$ cat src/rtl/branch_resolution_unit.sv
// branch_resolution_unit: in-order queue of fetch predictions checked against execute outcomes;
// raises flush/redirect on a mispredict and feeds BHT updates. Optional counters: `BRU_STATS_EN.
module branch_resolution_unit #(
    parameter int DEPTH = 4,
    parameter int PC_W  = 8,
    parameter int CNT_W = 16
) (
    input  logic             clk,
    input  logic             reset,
    input  logic             fq_push,
    input  logic [PC_W-1:0]  fq_pc,
    input  logic             fq_pred,
    input  logic [PC_W-1:0]  fq_target,
    output logic             fq_full,
    input  logic             ex_resolve,
    input  logic             ex_taken,
    input  logic [PC_W-1:0]  ex_target,
    output logic             ex_err,
    output logic             upd_branch,
    output logic [PC_W-1:0]  upd_pc,
    output logic             upd_taken,
    output logic             flush,
`ifdef BRU_STATS_EN
    output logic [PC_W-1:0]  redirect_pc,
    output logic [CNT_W-1:0] branch_cnt,
    output logic [CNT_W-1:0] mispred_cnt
`else
    output logic [PC_W-1:0]  redirect_pc
`endif
);

    localparam int PTR_W = $clog2(DEPTH);
    localparam int CQ_W  = $clog2(DEPTH + 1);

    typedef enum logic {RUN = 1'b0, RECOVER = 1'b1} state_t;

    function automatic logic [CNT_W-1:0] sat_inc(input logic [CNT_W-1:0] v);
        return (v == {CNT_W{1'b1}}) ? v : v + CNT_W'(1);
    endfunction

    state_t            state_q, state_d;
    logic              in_run;
    logic [PTR_W-1:0]  rd_ptr_q, wr_ptr_q;
    logic [CQ_W-1:0]   count_q, count_d;
    logic [PC_W-1:0]   pc_mem  [DEPTH];
    logic [PC_W-1:0]   tgt_mem [DEPTH];
    logic              pred_mem[DEPTH];

    logic [PC_W-1:0]   head_pc, head_tgt, redirect_d;
    logic              head_pred;
    logic              do_resolve, bad_resolve, mis, do_push;

    logic              upd_branch_p1, upd_taken_p1, flush_p1, ex_err_p1;
    logic [PC_W-1:0]   upd_pc_p1, redirect_p1;

    // FSM: state register
    always_ff @(posedge clk or negedge reset) begin
        if (!reset) state_q <= RUN;
        else        state_q <= state_d;
    end

    // FSM: next state; RECOVER is a single-cycle shadow of the flush pulse
    always_comb begin
        state_d = state_q;
        case (state_q)
            RUN:     if (mis) state_d = RECOVER;
            RECOVER: state_d = RUN;
            default: state_d = RUN;
        endcase
    end

    // FSM: outputs
    always_comb begin
        in_run = (state_q == RUN);
    end

    assign head_pc   = pc_mem[rd_ptr_q];
    assign head_tgt  = tgt_mem[rd_ptr_q];
    assign head_pred = pred_mem[rd_ptr_q];
    assign fq_full   = (count_q == CQ_W'(DEPTH));

    always_comb begin
        do_resolve  = in_run && ex_resolve && (count_q != '0);
        bad_resolve = in_run && ex_resolve && (count_q == '0);
        mis         = do_resolve && ((head_pred != ex_taken) ||
                                     (ex_taken && (ex_target != head_tgt)));
        // A full queue only makes room when the head retires cleanly this cycle
        do_push     = in_run && fq_push && !mis && (!fq_full || do_resolve);
        redirect_d  = ex_taken ? ex_target : head_pc + PC_W'(1);
        count_d     = count_q;
        if (do_push && !do_resolve)      count_d = count_q + CQ_W'(1);
        else if (!do_push && do_resolve) count_d = count_q - CQ_W'(1);
    end

    always_ff @(posedge clk or negedge reset) begin
        if (!reset) begin
            rd_ptr_q <= '0;
            wr_ptr_q <= '0;
            count_q  <= '0;
        end else if (mis) begin
            rd_ptr_q <= '0;
            wr_ptr_q <= '0;
            count_q  <= '0;
        end else begin
            if (do_push)    wr_ptr_q <= wr_ptr_q + PTR_W'(1);
            if (do_resolve) rd_ptr_q <= rd_ptr_q + PTR_W'(1);
            count_q <= count_d;
        end
    end

    always_ff @(posedge clk) begin
        if (do_push) begin
            pc_mem[wr_ptr_q]   <= fq_pc;
            tgt_mem[wr_ptr_q]  <= fq_target;
            pred_mem[wr_ptr_q] <= fq_pred;
        end
    end

    // Stage p1: registered resolve results, one cycle after the resolve edge
    always_ff @(posedge clk or negedge reset) begin
        if (!reset) begin
            upd_branch_p1 <= 1'b0;
            upd_taken_p1  <= 1'b0;
            upd_pc_p1     <= '0;
            flush_p1      <= 1'b0;
            ex_err_p1     <= 1'b0;
            redirect_p1   <= '0;
        end else begin
            upd_branch_p1 <= do_resolve;
            flush_p1      <= mis;
            ex_err_p1     <= bad_resolve;
            if (do_resolve) begin
                upd_pc_p1    <= head_pc;
                upd_taken_p1 <= ex_taken;
            end
            if (mis) redirect_p1 <= redirect_d;
        end
    end

    assign upd_branch  = upd_branch_p1;
    assign upd_pc      = upd_pc_p1;
    assign upd_taken   = upd_taken_p1;
    assign flush       = flush_p1;
    assign ex_err      = ex_err_p1;
    assign redirect_pc = redirect_p1;

`ifdef BRU_STATS_EN
    always_ff @(posedge clk or negedge reset) begin
        if (!reset) begin
            branch_cnt  <= '0;
            mispred_cnt <= '0;
        end else begin
            if (do_resolve) branch_cnt  <= sat_inc(branch_cnt);
            if (mis)        mispred_cnt <= sat_inc(mispred_cnt);
        end
    end
`endif

endmodule

$ cat config.mk
export PLATFORM = ihp-sg13g2
export DESIGN_NAME = branch_resolution_unit
export DESIGN_NICKNAME = d
export VERILOG_FILES = /design/src/rtl/branch_resolution_unit.sv
export SDC_FILE = /design/constraint.sdc
export NUM_CORES = 1
export LEC_CHECK = 0
export BUFFER_PORTS_ARGS = -buffer_cell sg13g2_buf_2
export CAP_MARGIN = 20
export CORE_MARGIN = 20
export CORE_UTILIZATION = 50
export DETAILED_ROUTE_END_ITERATION = 10
export HOLD_SLACK_MARGIN = 0.08
export PLACE_DENSITY = 0.72
export SKIP_LAST_GASP = 1
export SYNTH_ARGS = -nofsm -noshare
export SYNTH_HDL_FRONTEND = slang
export SYNTH_SLANG_ARGS = --single-unit
$ cat constraint.sdc
create_clock -name clk -period 4.6 [get_ports clk]
set_input_delay 0.69 -clock clk [delete_from_list [all_inputs] [get_ports clk]]
set_output_delay 0.69 -clock clk [all_outputs]
set_load 0.1 [all_outputs]
Word-level counts from Yosys, hierarchy flattened --
Memory sizes are Yosys's and may differ from the RTL's. Cells that the tools add are included.
Operators by class: $add $sub $neg 5, equal/unequal tests 3, multiplexer cells 12, bitwise logic cells 1, reduce and logical (&&, ||, !) cells 21
Operators by type and width (count):
- logical AND 1 bit | 10
- two-way mux 3 bit | 3
- adder 8 x 1 -> 8 bit (second input constant) | 1
- two-way mux 2 bit | 4
- two-way mux 8 bit | 1
- inequality test 8 bit | 1
- nonzero test 3 bit | 2
- adder 2 x 1 -> 2 bit (second input constant) | 2
- logical NOT 1 bit | 4
- nonzero test 2 bit | 2
- adder 3 x 1 -> 3 bit (second input constant) | 1
- equality test 3 bit (second input constant) | 1
- logical NOT 3 bit | 1
- two-way mux 1 bit | 3
- subtractor 3 x 1 -> 3 bit (second input constant) | 1
- logical OR 1 bit | 2
- case mux 1 bit (2 select lines) | 1
- inequality test 1 bit | 1
- NOT 1 bit | 1
Storage, ports and cells: flip-flop bits (word level) 28, memory bits (writable) 68, input port bits 30, output and inout port bits 21, word-level logic and storage cells 55, memories kept 3
Memories:
- pc_mem | words 4, bits a word 8, rd ports 1, clocked after memory_dff 0, wr ports 1, RTL line 45 | logic [PC_W-1:0] pc_mem [DEPTH];
- tgt_mem | words 4, bits a word 8, rd ports 1, clocked after memory_dff 0, wr ports 1, RTL line 46 | logic [PC_W-1:0] tgt_mem [DEPTH];
- pred_mem | words 4, bits a word 1, rd ports 1, clocked after memory_dff 0, wr ports 1, RTL line 47 | logic pred_mem[DEPTH];

Depth between registers and ports, before layout --
Gate-level depths: netlist of run 1. An unclocked memory read counts as a cell.
word-level depth 13, depth in mapped cells 14, mapped depth without buffers 8

Worst setup path after synthesis of run 1 --
Ideal clock, no wire load.
kind input to register, start point input port ex_target[0], end point memory pc_mem[0][6], library setup time 0.122 ns, arrival 1.746 ns, required time 4.478 ns, path slack 2.732 ns, stages 11, path buffers 4, cells stage by stage xor2_1 > a22oi_1 > and4_1 > a21o_2 > buf_8 > inv_8 > buf_16 > nor3_2 > buf_8 > buf_16 > mux2_1
On the way: cells in the longest elaborated chain, start to end 9
RTL lines:
- start, declared | RTL line 17 | input logic [PC_W-1:0] ex_target,
- inequality test 8 bit | RTL line 86 | (ex_taken && (ex_target != head_tgt)));
- logical AND 1 bit | RTL line 86
- logical OR 1 bit | RTL line 85 | mis = do_resolve && ((head_pred != ex_taken) ||
- logical AND 1 bit | RTL line 85
- via mis | RTL line 51 | logic do_resolve, bad_resolve, mis, do_push;
- logical NOT 1 bit | RTL line 88 | do_push = in_run && fq_push && !mis && (!fq_full || do_resolve);
- logical AND 1 bit (2 in a row) | RTL line 88
- two-way mux 1 bit | RTL line 112 | if (do_push) begin
- two-way mux 1 bit (implied by the code) | RTL line 113 | pc_mem[wr_ptr_q] <= fq_pc;
- end, declared | RTL line 45
The timed path passes the listed nets, and every way through them passes these cells.

Final worst setup path of run 1 --
start point register rd_ptr_q[1], end point memory pc_mem[1][5]
On the way: cells in the longest elaborated chain, start to end 10, elaborated cells on any way between the ends 12, those cells by class eq/ne: 2; mux: 2; reduce/logical: 6; memory: 2
RTL lines:
- start, declared | RTL line 43 | logic [PTR_W-1:0] rd_ptr_q, wr_ptr_q;
- start signal, assigned | RTL line 106 | if (do_resolve) rd_ptr_q <= rd_ptr_q + PTR_W'(1);
- memory (4 x 8 bit)
- inequality test 8 bit | RTL line 86
- logical AND 1 bit | RTL line 86
- logical OR 1 bit * | RTL line 85
- logical AND 1 bit * | RTL line 85
- logical NOT 1 bit * | RTL line 88
- logical AND 1 bit * (2 in a row) | RTL line 88
- two-way mux 1 bit * | RTL line 112
- two-way mux 1 bit (implied by the code) * | RTL line 113
Mark *: on every way between the ends. The rest lies on a longest branch, timed or not.

==> PnR_summary.wiki, run 1 <==
{| class="wikitable"
! Metric !! Value
|-
| Max-fanout violation count || 1
|-
| Largest buffer count on any clock path || 2
|-
| Yosys warns || 1
|-
| Clock network latency to the later pin of the worst-skew pair || 0.34 ns
|-
| Area of the die || 28800 sq um
|-
| Total count of hold-check failures in the final report || 0
|-
| Worst EP arrival || 2.89 ns
|-
| Via density || 5.89
|-
| Final wirelength || 13600 um
|-
| Clk pwr share || 13.1%
|-
| Summed instance area of the synthesized netlist || 8420 sq um
|-
| Hold slack final || 0.283 ns
|-
| Net count, final || 498
|-
| Highest net fanout along the worst path || 8
|-
| Register area share after synthesis || 55.3%
|-
| Achievable frequency || 0.374 GHz
|-
| Area used by multi-input combinational logic || 3210 sq um
|-
| Placeable core region || 16100 sq um
|-
| P&R area growth vs syn || 11.8%
|-
| Worst hold-check path type || reg -> reg
|-
| Min cycle time layout || 2.67 ns
|-
| Number of levels in the clock H-tree || 4
|-
| Critical Path RT || 4.82 ns
|-
| Starting density of the core || 52.3%
|-
| Total setup buffers inserted after CTS || 0
|-
| Number of well taps || 0
|-
| Cts bufs inserted || 17
|-
| Critical Path Source Type || flop
|-
| Number of register bits inferred by synthesis || 95
|-
| Register share of total power || 52.0%
|-
| Leak Pwr || 0.477 uW
|-
| Top post-synthesis cells by area || dfrbpq_1 55%, mux2_1 20%, mux4_1 5.0%
|-
| Share of layout cells above drive strength 1 || 16.1%
|-
| HPWL after detailed placement || 10700 um
|-
| Result of the run || finished with violations
|-
| Hold-fix buffers, CTS || 0
|-
| Violated checks || max-fanout violations
|-
| Critical Setup Path Class || reg -> reg
|-
| Number of setup violations in the final report || 0
|-
| Maximum clock skew at final layout || 0.00512 ns
|-
| Post-CTS clock slew at the launch and capture registers of the worst setup and hold paths || 0.04 ns
|-
| Worst setup EP type || flop
|-
| Number of rows created at floorplan || 33
|-
| Detail-routed net length per standard cell || 29.1 um
|-
| Reported max-cap violation count || 0
|-
| Fill cell instance count of the final layout || 812
|-
| Final sum of negative setup slack || 0 ns
|-
| Master cell of the clock root buffer || buf_4
|-
| Die Y-Extent || 170 um
|-
| Unrepaired setup endpoints after global routing || false
|-
| Switching Fraction || 29.0%
|-
| Worst slew slack as a fraction of its limit || 84.3%
|-
| Area share of the largest cell type after synthesis || 55.3%
|-
| Pin count of the biggest net entering global routing || 17
|-
| Sw power || 1020 uW
|-
| Distinct cell type count of the synthesized netlist || 31
|-
| Cell taking the most area after synthesis || dfrbpq_1
|-
| Count of placed standard cells in the final layout, fillers left out || 467
|-
| FF+latch area || 4650 sq um
|-
| IO Pins || 51
|-
| Number of max-slew violations in the final report || 0
|-
| Number of placed instances with taps included || 449
|-
| Die W || 170 um
|-
| Worst Tran Pin Value || 0.394 ns
|-
| Combinational Power Share || 34.9%
|-
| Diodes inserted || 0
|-
| Total number of vias || 2752
|-
| Clock tree from TritonCTS || done
|-
| Mean instance size in the synthesized netlist || 25.5 sq um
|-
| Clock tree sinks || 95
|-
| Ratio of total power to cell area || 375 nW/um^2
|-
| Global-route total usage across every layer || 6.73%
|-
| Remaining Overflow, GRT || 0
|-
| Count of nets left with antenna violations after detail routing || 0
|-
| Number of design rule violations left after detail routing || 0
|-
| Weighted congestion reported at the end of routability-driven placement || 0.488
|-
| Metal4 wire length || 46 um
|-
| Cell internal pwr || 2500 uW
|-
| Number of standard cells after synthesis || 330
|-
| Worst hold path cell count || 2
|-
| Period Utilization, post-route || 58.1%
|-
| Worst voltage drop across the vdd grid || 2.20 mV
|-
| Vias in the first global route || 3044
|-
| Number of port buffers || 50
|-
| Initial antenna violation count || 0
|-
| Metal2 Wirelength || 7220 um
|-
| Post-cts resize count || 0
|-
| Wire length of the first global-routing pass || 21300 um
|-
| Logic depth of the worst register-to-register path || 12
|-
| Drt initial violations || 68
|-
| Drt first pass iters || 4
|-
| Metal3 layer wire length in the routed design || 6340 um
|}
[cells in the final DEF, fill, tap and decap left out, drive strengths merged, types with 6 or more instances in the layout]
master | Yosys | layout
nor3 | 6 | 6
nand2 | 16 | 16
mux4 | 11 | 11
xor2 | 11 | 11
tiehi | 1 | 68
dfrbpq | 95 | 95
buf | 21 | 90
nor2 | 12 | 12
o21ai | 13 | 13
a21oi | 8 | 8
xnor2 | 14 | 14
mux2 | 93 | 93
[logic make-up after synthesis]
group                  Yosys count  share of synthesized area, %
XOR/XNOR                        25                          4.31
AND/OR/NAND/NOR                 56                          6.08
other                            1                        0.0862
buffers and inverters           25                          6.47
flip-flops                      95                          55.3
AO/OA/AOI/OAI                   24                          2.72
multiplexers                   104                          25.0
[area by class of cell]
class / instances / share of cell area [%]
repair buffers: 73 / 6.59
clock buffers: 17 / 4.16
multi-input cells: 209 / 34.1
flip-flops and latches: 95 / 49.5
tie cells: 68 / 5.24
clock inverters: 1 / 0.0578
inverters: 4 / 0.366
[cells in the mapped netlist]
library cell	n
and4_1	1
a22oi_1	1
inv_8	1
nor3_2	4
buf_16	6
nor3_1	2
mux4_1	11
a21o_1	1
nor2_1	11
tiehi	1
xor2_1	11
dfrbpq_1	95
a21o_2	1
nand4_1	5
o21ai_1	13
xnor2_1	14
mux2_1	92
mux2_2	1
buf_1	6
nor2b_1	2
buf_8	7
a21oi_1	8
or2_1	1
and2_1	4
nand3_1	4
nand3b_1	2
buf_4	2
nand2_1	16
inv_1	3
nand2b_1	3
nor2_2	1
[worst max-delay path, stage by stage (launching register included)]
cell and delay [ns]:
dfrbpq_1 0.26, buf_1 0.24, buf_1 0.25, mux2_1 0.22
xnor2_1 0.09, nand4_1 0.13, o21ai_1 0.11, a21o_2 0.17
inv_8 0.04, nor3_2 0.25, buf_1 0.29, buf_1 0.28
mux2_1 0.22
[layer usage]
layer   GRT usage (%)  up-vias  share of wire, %
Metal4              0        0              0.34
Metal1              -     1467                 -
Metal3           11.1       16                47
Metal5              0        -                 0
Metal2           16.4     1269                53
[path summary, 6_finish.rpt]
kind | startpoint | end | slack [ns]
setup / recovery | rd_ptr_q[1] | pc_mem[1][5] | 1.93
hold / removal | redirect_pc[2] | redirect_pc[2] | 0.28
setup reg to reg | rd_ptr_q[1] | pc_mem[1][5] | 1.93
hold reg to reg | redirect_pc[2] | redirect_pc[2] | 0.28
max in group asynchronous | reset | rd_ptr_q[1] | 3.73
min in group asynchronous | reset | flush | 0.56
[metrics by stage]
stage                     total power [uW]  setup WS [ns]  util (%)  cell area [sq um]
after floorplan                       2920           2.73         -               8900
after CTS                             3550           1.91      58.4               9410
final                                 3530           1.93      58.4               9410
after global routing                  3690           1.69      58.4               9410
after global placement                3060           1.92      56.0               9010
after detailed placement              3080           1.93      56.0               9010
[state kept, by name (all words and copies together) (netlist names), 2 cells and up]
signal,count
redirect_pc,8
upd_pc,8
tgt_mem,32
rd_ptr_q,2
count_q,3
pred_mem,4
pc_mem,32
wr_ptr_q,2
[power by group through the flow]
stage               Clock, uW  Sequential (uW)  Combinational (uW)
detailed placement          0             1850                1230
CTS                       469             1840                1240
floorplan                   0             2050                 866
finish                    462             1830                1230
global placement            0             1840                1210
global route              496             1870                1320
(Power assumes the default switching activity.)
==> run 2: changes to the inputs <==
--- a/config.mk
+++ b/config.mk
@@ -11,7 +11,7 @@
 export CORE_UTILIZATION = 50
 export DETAILED_ROUTE_END_ITERATION = 10
 export HOLD_SLACK_MARGIN = 0.08
-export PLACE_DENSITY = 0.72
+export PLACE_DENSITY = 0.74
 export SKIP_LAST_GASP = 1
 export SYNTH_ARGS = -nofsm -noshare
 export SYNTH_HDL_FRONTEND = slang
==> constraint.sdc (replaced) <==
create_clock -name clk -period 2.4 [get_ports clk]
set_input_delay 0.36 -clock clk [delete_from_list [all_inputs] [get_ports clk]]
set_output_delay 0.36 -clock clk [all_outputs]
set_load 0.1 [all_outputs]
==> run 2 against run 1 <==
The flow still finishes with violations (max-fanout violations). Die area is the same. Register-to-register slack got worse by 1.6 ns. Routed wire length shrank 2.8%. Sequential power up 91%. Non-clock buffer count grew 3. Clock skew shrank 0.0011 ns. First-iteration DRC count rose by 37%. Largest cell class unchanged. Combinational power up 93%. Final cell count grew 0.64%. Count of clock-buffer cells in the layout stayed put.
==> PnR_summary.wiki, run 2 (synthesized netlist as in run 1, its figures left out) <==
{| class="wikitable"
! Metric !! Value
|-
| Drt first pass iters || 4
|-
| Cts bufs inserted || 17
|-
| Unrepaired setup endpoints after global routing || false
|-
| Worst setup EP type || flop
|-
| Number of placed instances with taps included || 452
|-
| Ratio of total power to cell area || 714 nW/um^2
|-
| Area of the die || 28800 sq um
|-
| Result of the run || finished with violations
|-
| Total setup buffers inserted after CTS || 0
|-
| Number of design rule violations left after detail routing || 0
|-
| Clock tree from TritonCTS || done
|-
| Worst Tran Pin Value || 0.418 ns
|-
| Post-detailed-placement cell area || 9040 sq um
|-
| Total number of vias || 2725
|-
| Detail-routed net length per standard cell || 28.1 um
|-
| Post-cts resize count || 0
|-
| Post-CTS clock slew at the launch and capture registers of the worst setup and hold paths || 0.04 ns
|-
| Worst EP arrival || 2.31 ns
|-
| Count of placed standard cells in the final layout, fillers left out || 470
|-
| Hold-fix buffers, CTS || 0
|-
| Maximum clock skew at final layout || 0.00403 ns
|-
| Slowest stage cell on the critical path || buf_1
|-
| CP cell instances || buf_1, buf_1, mux4_1, nand4_1, nor2b_1, and2_1, mux2_1, a21oi_1, a21o_1
|-
| Largest stage delay, worst path || 0.38 ns
|-
| Diodes inserted || 0
|-
| Most frequent cells in the layout || 95 x dfrbpq_1, 92 x mux2_1, 68 x tiehi
|-
| Leak Pwr || 0.476 uW
|-
| Master cell of the clock root buffer || buf_4
|-
| Number of setup violations in the final report || 0
|-
| Number of max-slew violations in the final report || 0
|-
| Max-fanout violation count || 1
|-
| Starting density of the core || 52.3%
|-
| Placeable core region || 16100 sq um
|-
| Dominant delay contributor by cell family on the critical path || buffers and inverters
|-
| Critical Setup Path Class || reg -> reg
|-
| Remaining Overflow, GRT || 0
|-
| Critical Path RT || 2.62 ns
|-
| Number of well taps || 0
|-
| Number of levels in the clock H-tree || 4
|-
| IO Pins || 51
|-
| Achievable frequency || 0.478 GHz
|-
| Buf+Inv Stages, Crit Path || 2
|-
| Final instance area || 9430 sq um
|-
| Worst slew slack as a fraction of its limit || 83.3%
|-
| Setup slack of the worst register-to-register path || 0.31 ns
|-
| Most prevalent standard cell on the critical path || buf_1
|-
| Weighted congestion reported at the end of routability-driven placement || 0.486
|-
| Pin count of the biggest net entering global routing || 17
|-
| Net count, final || 501
|-
| Number of port buffers || 50
|-
| Clock tree sinks || 95
|-
| Violated checks || max-fanout violations
|-
| Largest buffer count on any clock path || 2
|-
| Wire length of the first global-routing pass || 20700 um
|-
| Highest net fanout along the worst path || 8
|-
| Final wirelength || 13200 um
|-
| Commonest non-fill, non-tap cell in the layout || dfrbpq_1
|-
| Final sum of negative setup slack || 0 ns
|-
| Drt initial violations || 93
|-
| Via density || 5.80
|-
| Share of layout cells above drive strength 1 || 16.2%
|-
| Vias in the first global route || 3006
|-
| P&R area growth vs syn || 12.1%
|-
| Worst hold-check path type || in -> async
|-
| Number of rows created at floorplan || 33
|-
| Largest registers ranked by flip-flop count || pc_mem (32), tgt_mem (32)
|-
| Die Y-Extent || 170 um
|-
| Period Utilization, post-route || 87.1%
|-
| Min cycle time layout || 2.09 ns
|-
| Initial antenna violation count || 0
|-
| Total count of hold-check failures in the final report || 0
|-
| Die W || 170 um
|-
| HPWL after detailed placement || 10200 um
|-
| Count of nets left with antenna violations after detail routing || 0
|-
| Critical Path Source Type || flop
|-
| Global-route total usage across every layer || 6.52%
|-
| Final standard cell utilization of the core || 58.6%
|-
| Worst voltage drop across the vdd grid || 8.10 mV
|-
| Clock network latency to the later pin of the worst-skew pair || 0.33 ns
|-
| Reported max-cap violation count || 0
|}
-- run 2: final cells by class --
cell class,count,area [sq um]
Tie cell,68,494
Fill cell,812,6670
Clock buffer,17,392
Sequential cell,95,4650
Multi-Input combinational cell,209,3210
Clock inverter,1,5.44
Inverter,4,34.5
Timing Repair Buffer,76,644
-- run 2: stage by stage --
stage | total power, uW | setup slack, ns | hold slack [ns]
floorplan | 5590 | 0.716 | 0.288
global placement | 5840 | 0.368 | 0.271
detailed placement | 5900 | 0.309 | 0.277
CTS | 6780 | 0.295 | 0.224
global route | 7040 | 0.153 | 0.208
finish | 6740 | 0.310 | 0.236
-- run 2: path summary, 6_finish.rpt --
kind / startpoint / to / cells after the start
setup / recovery: rd_ptr_q[0] / redirect_pc[7] / 9
hold / removal: reset / ex_err / 1
setup reg to reg: rd_ptr_q[0] / redirect_pc[7] / 9
hold reg to reg: redirect_pc[5] / redirect_pc[5] / 2
max in group asynchronous: reset / upd_branch / 3
min in group clk: fq_pc[3] / pc_mem[3][3] / 2
-- run 2: routing by layer --
| metal | up-vias | wire [um] | global-route usage [%] |
|---|---|---|---|
| Metal1 | 1464 | - | - |
| Metal2 | 1232 | 7180 | 16.2 |
| Metal3 | 29 | 5920 | 10.6 |
| Metal4 | 0 | 121 | 0 |
| Metal5 | - | 0 | 0 |
-- run 2: report_power, final --
part / total [uW] / switching [uW] / internal, uW
Clock: 876 / 372 / 503
Combinational: 2370 / 1280 / 1090
Sequential: 3500 / 280 / 3220
==> run 3: changes to the inputs <==
--- a/config.mk
+++ b/config.mk
@@ -12,6 +12,7 @@
 export DETAILED_ROUTE_END_ITERATION = 10
 export HOLD_SLACK_MARGIN = 0.08
 export PLACE_DENSITY = 0.74
+export RECOVER_POWER = 50
 export SKIP_LAST_GASP = 1
 export SYNTH_ARGS = -nofsm -noshare
 export SYNTH_HDL_FRONTEND = slang
==> run 3 against run 2 <==
The run still ends with max-fanout violations unresolved. Via count is essentially flat. Final area shrank 0.46%. Count of clock-buffer cells in the layout is the same. Sequential share of layout area grew 0.23 points. Highest routed layer unchanged.
==> PnR_summary.wiki, run 3 (synthesized netlist as in run 1, its figures left out) <==
{| class="wikitable"
! Metric !! Value
|-
| Result of the run || finished with violations
|-
| Violated checks || max-fanout violations
|-
| P&R area growth vs syn || 11.6%
|-
| Clock tree from TritonCTS || done
|-
| Number of levels in the clock H-tree || 4
|-
| Drt first pass iters || 4
|-
| Die Y-Extent || 170 um
|-
| Worst voltage drop across the vdd grid || 8.06 mV
|-
| Maximum clock skew at final layout || 0.00479 ns
|-
| Largest registers ranked by flip-flop count || pc_mem (32), tgt_mem (32)
|-
| Number of well taps || 0
|-
| Total count of hold-check failures in the final report || 0
|-
| Worst setup EP type || flop
|-
| Detail-routed net length per standard cell || 28.1 um
|-
| Number of design rule violations left after detail routing || 0
|-
| Final wirelength || 13200 um
|-
| Number of placed instances with taps included || 452
|-
| Largest buffer count on any clock path || 2
|-
| Reported max-cap violation count || 0
|-
| Largest stage delay, worst path || 0.28 ns
|-
| Leak Pwr || 0.475 uW
|-
| Clock tree sinks || 95
|-
| Starting density of the core || 52.3%
|-
| Remaining Overflow, GRT || 0
|-
| Pin count of the biggest net entering global routing || 17
|-
| Final instance area || 9390 sq um
|-
| Final sum of negative setup slack || 0 ns
|-
| Achievable frequency || 0.475 GHz
|-
| Worst EP arrival || 2.32 ns
|-
| Initial antenna violation count || 0
|-
| Post-cts resize count || 0
|-
| Wire length of the first global-routing pass || 20700 um
|-
| Fill cell instance count of the final layout || 827
|-
| Critical Setup Path Class || reg -> reg
|-
| Max-fanout violation count || 1
|-
| Worst slew slack as a fraction of its limit || 82.8%
|-
| Share of layout cells above drive strength 1 || 11.1%
|-
| Buf+Inv Stages, Crit Path || 3
|-
| Clock network latency to the later pin of the worst-skew pair || 0.33 ns
|-
| Total setup buffers inserted after CTS || 0
|-
| Global-route total usage across every layer || 6.52%
|-
| Slowest stage cell on the critical path || buf_1
|-
| Number of max-slew violations in the final report || 0
|-
| Worst Tran Pin Value || 0.432 ns
|-
| Cts bufs inserted || 17
|-
| Highest net fanout along the worst path || 8
|-
| Ratio of total power to cell area || 713 nW/um^2
|-
| Post-CTS clock slew at the launch and capture registers of the worst setup and hold paths || 0.04 ns
|-
| Critical Path RT || 2.61 ns
|-
| Number of port buffers || 50
|-
| Drt initial violations || 92
|-
| Placeable core region || 16100 sq um
|-
| Worst hold-check path type || in -> reg
|-
| Via density || 5.80
|-
| CP cell instances || buf_1, mux2_1, xnor2_1, nand4_1, o21ai_1, a21o_1, inv_8, nor3_2, buf_1, mux2_1
|-
| Count of nets left with antenna violations after detail routing || 0
|-
| Dominant delay contributor by cell family on the critical path || buffers and inverters
|-
| Net count, final || 501
|-
| Period Utilization, post-route || 87.6%
|-
| Post-detailed-placement cell area || 9040 sq um
|-
| Critical Path Source Type || flop
|-
| Vias in the first global route || 3006
|-
| Number of setup violations in the final report || 0
|-
| Most frequent cells in the layout || 95 x dfrbpq_1, 92 x mux2_1, 68 x tiehi
|-
| Total number of vias || 2724
|-
| Count of placed standard cells in the final layout, fillers left out || 470
|-
| HPWL after detailed placement || 10200 um
|-
| Diodes inserted || 0
|-
| Master cell of the clock root buffer || buf_4
|-
| Commonest non-fill, non-tap cell in the layout || dfrbpq_1
|-
| Die W || 170 um
|-
| Weighted congestion reported at the end of routability-driven placement || 0.486
|-
| Hold-fix buffers, CTS || 0
|-
| Final standard cell utilization of the core || 58.3%
|-
| Area of the die || 28800 sq um
|-
| Unrepaired setup endpoints after global routing || false
|-
| Min cycle time layout || 2.10 ns
|-
| Number of rows created at floorplan || 33
|-
| IO Pins || 51
|}
## run 3: final cells by class
type                       instances  area (sq um)  share of cell area (%)
clock inverter                     1          5.44                  0.0580
clock buffer                      17           392                    4.17
tie                               68           494                    5.26
multi-input combinational        209          3210                    34.2
inverter                           4          34.5                   0.367
sequential                        95          4650                    49.6
timing repair buffer              76           602                    6.41
## run 3: power by group
| group | internal [uW] | switching, uW |
|---|---|---|
| Combinational | 1050 | 1280 |
| Clock | 503 | 373 |
| Sequential | 3210 | 277 |
| Total | 4770 | 1930 |
## run 3: path summary, 6_finish.rpt
path | start | to | slack (ns) | cells after the start
worst max register to register | rd_ptr_q[1] | pc_mem[0][0] | 0.30 | 10
worst max-delay path | rd_ptr_q[1] | pc_mem[0][0] | 0.30 | 10
min in group asynchronous | reset | ex_err | 0.29 | 1
worst min-delay path | fq_pc[3] | pc_mem[3][3] | 0.24 | 2
worst min register to register | redirect_pc[5] | redirect_pc[5] | 0.28 | 2
max in group asynchronous | reset | upd_branch | 1.54 | 3
## run 3: layer usage
metal | wire [um] | vias up | track usage [%]
Metal4 | 154 | 0 | 0
Metal1 | - | 1464 | -
Metal5 | 0 | - | 0
Metal2 | 7120 | 1232 | 16.2
Metal3 | 5930 | 28 | 10.6
## run 3: per-stage QoR
step                      power, uW  setup slack [ns]  hold slack (ns)
after floorplan                5590             0.716            0.288
after global placement         5840             0.368            0.271
after detailed placement       5900             0.309            0.277
after CTS                      6780             0.295            0.224
after global routing           7000             0.101            0.208
final                          6700             0.297            0.242
